==> src/rtl/shift_reg_pkg.sv <==
// Shared definitions for the universal shift register: mode encoding and
// the derived width of the word-assembly counter.
package shift_reg_pkg;

  // Mode select encoding on M
  typedef enum logic [1:0] {
    MODE_HOLD = 2'b00,
    MODE_UP   = 2'b01,
    MODE_DN   = 2'b10,
    MODE_LOAD = 2'b11
  } mode_e;

  // Counter must hold values 0..width-1; one spare bit keeps it simple
  // for every legal width (2..64).
  function automatic int cnt_w(input int width);
    return $clog2(width) + 1;
  endfunction

endpackage

==> src/rtl/shift_cnt.sv <==
// Modulo-WIDTH shift counter. Counts shift cycles and produces a one-cycle
// registered wrap pulse when WIDTH shifts have completed since the last
// reset, clear or wrap. clr has priority over inc.
module shift_cnt
  import shift_reg_pkg::*;
#(
  parameter int WIDTH = 2,
  parameter int CNT_W = cnt_w(WIDTH)
) (
  input  logic C,
  input  logic nR,
  input  logic inc,
  input  logic clr,
  output logic wrap
);

  localparam logic [CNT_W-1:0] LAST = CNT_W'(WIDTH - 1);

  logic [CNT_W-1:0] cnt_q, cnt_d;
  logic             wrap_q, wrap_d;

  // Next count: clear on load, advance on shift, wrap at WIDTH-1
  always_comb begin
    cnt_d  = cnt_q;
    wrap_d = 1'b0;
    if (clr) begin
      cnt_d = '0;
    end else if (inc) begin
      if (cnt_q == LAST) begin
        cnt_d  = '0;
        wrap_d = 1'b1;
      end else begin
        cnt_d = cnt_q + CNT_W'(1);
      end
    end
  end

  // Counter and wrap-pulse registers with synchronous active-low reset
  always_ff @(posedge C) begin
    if (!nR) begin
      cnt_q  <= '0;
      wrap_q <= 1'b0;
    end else begin
      cnt_q  <= cnt_d;
      wrap_q <= wrap_d;
    end
  end

  assign wrap = wrap_q;

endmodule

==> src/rtl/shift_reg_univ.sv <==
// Universal shift register: hold, shift up, shift down, parallel load, plus
// a word-assembly counter whose FULL pulse marks every WIDTH-th shift.
// Optional rotate input RT is built when SHIFT_REG_ROTATE_EN is defined:
// the bit leaving one end re-enters at the other instead of D/DL.
module shift_reg_univ
  import shift_reg_pkg::*;
#(
  parameter int WIDTH = 2,
  parameter int CNT_W = cnt_w(WIDTH)
) (
  input  logic             C,
  input  logic             nR,
  input  logic [1:0]       M,
  input  logic             D,
  input  logic             DL,
  input  logic [WIDTH-1:0] P,
`ifdef SHIFT_REG_ROTATE_EN
  input  logic             RT,
`endif
  output logic [WIDTH-1:0] Q,
  output logic [WIDTH-1:0] nQ,
  output logic             FULL
);

  logic [WIDTH-1:0] q_q, q_d;
  logic             in_up, in_dn;
  logic             shift_en, load_en;

  // Serial entry bits for each direction (rotate feeds back the far end)
  always_comb begin
`ifdef SHIFT_REG_ROTATE_EN
    in_up = RT ? q_q[WIDTH-1] : D;
    in_dn = RT ? q_q[0]       : DL;
`else
    in_up = D;
    in_dn = DL;
`endif
  end

  // Next register contents and counter controls per mode
  always_comb begin
    q_d      = q_q;
    shift_en = 1'b0;
    load_en  = 1'b0;
    case (M)
      MODE_UP: begin
        q_d      = {q_q[WIDTH-2:0], in_up};
        shift_en = 1'b1;
      end
      MODE_DN: begin
        q_d      = {in_dn, q_q[WIDTH-1:1]};
        shift_en = 1'b1;
      end
      MODE_LOAD: begin
        q_d     = P;
        load_en = 1'b1;
      end
      default: q_d = q_q;
    endcase
  end

  // Data register with synchronous active-low reset
  always_ff @(posedge C) begin
    if (!nR) begin
      q_q <= '0;
    end else begin
      q_q <= q_d;
    end
  end

  shift_cnt #(
    .WIDTH (WIDTH),
    .CNT_W (CNT_W)
  ) u_cnt (
    .C    (C),
    .nR   (nR),
    .inc  (shift_en),
    .clr  (load_en),
    .wrap (FULL)
  );

  assign Q  = q_q;
  assign nQ = ~q_q;

endmodule
==> config.mk <==
export PLATFORM = asap7
export DESIGN_NAME = shift_reg_univ
export DESIGN_NICKNAME = d
export VERILOG_FILES = /design/src/rtl/shift_reg_pkg.sv /design/src/rtl/shift_cnt.sv /design/src/rtl/shift_reg_univ.sv
export SDC_FILE = /design/constraint.sdc
export NUM_CORES = 1
export LEC_CHECK = 0
export ABC_CLOCK_PERIOD_IN_PS = 120
export BUFFER_PORTS_ARGS = -buffer_cell BUFx2_ASAP7_75t_R
export CAP_MARGIN = 20
export CORE_AREA = 1 1 5.1 5.3
export CORNER = TC
export DETAILED_ROUTE_END_ITERATION = 12
export DIE_AREA = 0 0 6.1 6.3
export PLACE_DENSITY = 0.58
export SETUP_SLACK_MARGIN = 40.0
export SYNTH_ARGS = -nofsm -noshare
export SYNTH_HDL_FRONTEND = slang
export SYNTH_SLANG_ARGS = --single-unit
==> constraint.sdc <==
# times in ps, capacitances in fF
create_clock -name C -period 120 [get_ports C]
set_input_delay 0 -clock C [delete_from_list [all_inputs] [get_ports C]]
set_output_delay 0 -clock C [all_outputs]
set_load 0.5 [all_outputs]
==> impl_metrics.ini <==
[drt]
vias = 325
ant_nets = 0
remaining_drc_errors = 0
wirelength_microns = 73
via_per_inst = 3.92
drt-m2-wl_microns = 29
route.m3.wl_microns = 26
wl_per_cell_microns = 0.880
wl_m4_microns = 12
firstDrtPassIters = 2
drt_iter0_markers = 3

[synthesis]
synth.avg_cell_area_sq_um = 0.120
synthXorXnorAreaFrac_pct = 4.18
synthCells = 32
synth_top_area_cell = DFFHQNx1
netlist_area_sq_um = 3.84
synth_compound_area_share_pct = 15.6
synth_cell_type_count = 13
synth_top_area_share_pct = 38.0
yosysSeqAreaShare_pct = 38.0
synth.ff_latch_count = 5
synth-simple-area-share_pct = 29.3
synthAdderAreaFrac_pct = 3.80
synth_area_leaders = DFFHQNx1 38%, AND2x2 11%, INVx1 9.1%, AO221x2 8.4%, AND4x2 6.1%
yosys_warnings = 1
syn-num-nets = 40
synth_comb_area_leader = simple AND/OR/NAND/NOR gates

[cts]
cts_tree = built
cts_setup_buffers = 0
h-tree-depth = 1
clk_latency_ps = 36
cts_sinks = 5
clk_pin_slew_worst_paths_ps = 12
cts-root-buf = BUFx2
clockBufferDepth = 2
cts_made_buffers = 3

[global_routing]
grt-busiest-layer = M2
grt_remaining_overflow = 0
grt_max_degree = 8
grt_pass1_vias = 327
grt_use_m3_pct = 3.42
grt_pass1_wl_microns = 119
gr-usage-all-layers_pct = 2.65
globalRoutem4Util_pct = 2.18
use_m2_pct = 4.89

[worst_setup_path]
end_kind = primary output
crit_type = flop to primary output
worst-path-buf-inv = 3
slowest_stage = DFFHQNx1
cp_max_fo = 2
max_stage_delay_ps = 55
crit_chain = BUFx3 -> INVx2 -> BUFx3
cpMostUsedCell = BUFx3
required_ps = 120
arrival_ps = 136
cp_top_family = flip-flops
r2r_slack_ps = -11
start_kind = flop

[power]
seqPwrFrac_pct = 39.5
power.density_nw_per_um2 = 22000
power_frac_clock_pct = 38.6
combPwrFrac_pct = 22.0
switching_power_uw = 33.6
switching_share_pct = 24.0
p_int_uw = 106
vdd_drop_max_mv = 3.53
cellLeakagePower_nw = 5.40

[finish]
fin_area_sq_um = 6.37
fill_cells = 101
antenna_cells = 0
layout.nets = 62
areaGrowthSynthToFinish_pct = 66.1
drive_gt1_share_pct = 66.0

[run]
maxCapViolations = 0

[timing]
skew_ps = 0.0890
period_minus_slack_ps = 136
rsz0062_at_grt = yes
totalNegativeSetupSlack_ps = -80.2
fin_crit_sh_pct = 114
fmax_mhz = 7340
slew_headroom_pct = 89.2
finalWorstSetupSlack_ps = -16.3
tightest_slew_ps = 34.5
hold_viol = 0
finalMaxSlewViolations = 0
setup_viol = 8

[floorplanning]
die-area_sq_um = 38.4
io_pins = 13
dieHeight_microns = 6.30
coreArea_sq_um = 16.4
start_util_pct = 23.4
num_rows = 15
die_x_microns = 6.10

[hold_path]
min_path_type = primary input to flop

[placed_design]
place.gp.congestion = 0.461
placed_area_sq_um = 5.93
port_buffers = 12
hpwl_microns = 62.8

[run_status]
status = finished with violations
violations = negative setup slack
-- power groups by stage --
| stage | combinational, mW | sequential, mW | clock, mW |
|---|---|---|---|
| after global routing | 0.0323 | 0.0554 | 0.0568 |
| after floorplan | 0.0149 | 0.0567 | 0 |
| after CTS | 0.0311 | 0.0553 | 0.0550 |
| final | 0.0308 | 0.0553 | 0.0540 |
| after detailed placement | 0.0294 | 0.0566 | 0 |
| after global placement | 0.0293 | 0.0566 | 0 |
-- path summary, 6_finish.rpt --
path / start / end / cells after the start
max: Q[0] / Q[0] / 3
min: D / Q[0] / 3
max reg2reg: u_cnt.cnt_q[0] / u_cnt.cnt_q[0] / 3
min reg2reg: u_cnt.cnt_q[1] / u_cnt.wrap / 1
-- worst reg2reg max path, stage by stage (launching register included) --
cell      delay, ps
DFFHQNx1         59
OR3x1            33
INVx1             9
OA21x2           20
-- logic make-up after synthesis --
logic type | after synthesis
simple gates | 12
xor+xnor | 1
compound gates | 5
flops | 5
buf+inv | 8
fa+ha+maj | 1
-- cell type report --
type | instances | area (sq um) | share of cell area [%]
clock buffer | 4 | 0.292 | 4.58
tap | 30 | 0.875 | 13.7
sequential | 5 | 1.46 | 22.9
inverter | 8 | 0.365 | 5.72
timing repair buffer | 17 | 1.36 | 21.3
multi-input combinational | 19 | 2.03 | 31.8
-- per-stage QoR --
step	power, mW	utilization [%]	setup WS [ps]	std cells	hold slack, ps
after floorplan	0.0717	-	-14.1	32	3.09
after global placement	0.0858	36.2	-15.1	78	29.9
after detailed placement	0.0860	36.2	-16.1	78	30.6
after CTS	0.141	38.8	-17.9	83	6.37
after global routing	0.144	38.8	-20.8	83	6.86
final	0.140	38.8	-16.3	83	7.14
-- cells in the mapped netlist --
cell type	number
INVx1	8
AND2x2	5
DFFHQNx1	5
AND4x2	2
AO21x1	2
AO221x2	2
NOR2x1	2
AND3x1	1
AND3x2	1
MAJx3	1
OA21x2	1
OR3x1	1
XOR2x2	1
-- layer usage --
layer	vias to the layer above	share of wire (%)
M6	0	0
M5	0	5.5
M4	5	16
M1	146	-
M2	159	40
M3	15	36
M7	-	0
-- registers in the layout, summed over array words and instances (netlist names) --
name	count
Q	2
u_cnt.wrap	1
u_cnt.cnt_q	2
-- layout by cell type, fill, tap and decap left out --
cell,instances
BUFx3,8
INVx1,7
AO21x1,2
AND3x1,1
AND3x2,1
DFFHQNx1,5
XOR2x2,1
MAJx3,1
AND2x2,5
NOR2x1,2
AO221x2,2
BUFx2,13
AND4x2,2
INVx2,1
OR3x1,1
OA21x2,1
-- what timing repair did --
item | in CTS | in global routing
endpoints found under the setup margin | 10 | 10
hold buffers | 1 | 0
pin swaps | 2 | 0
gates resized for setup | 5 | 0
hold endpoints to repair | 3 | 0
Power figures use the tool's default switching activity.
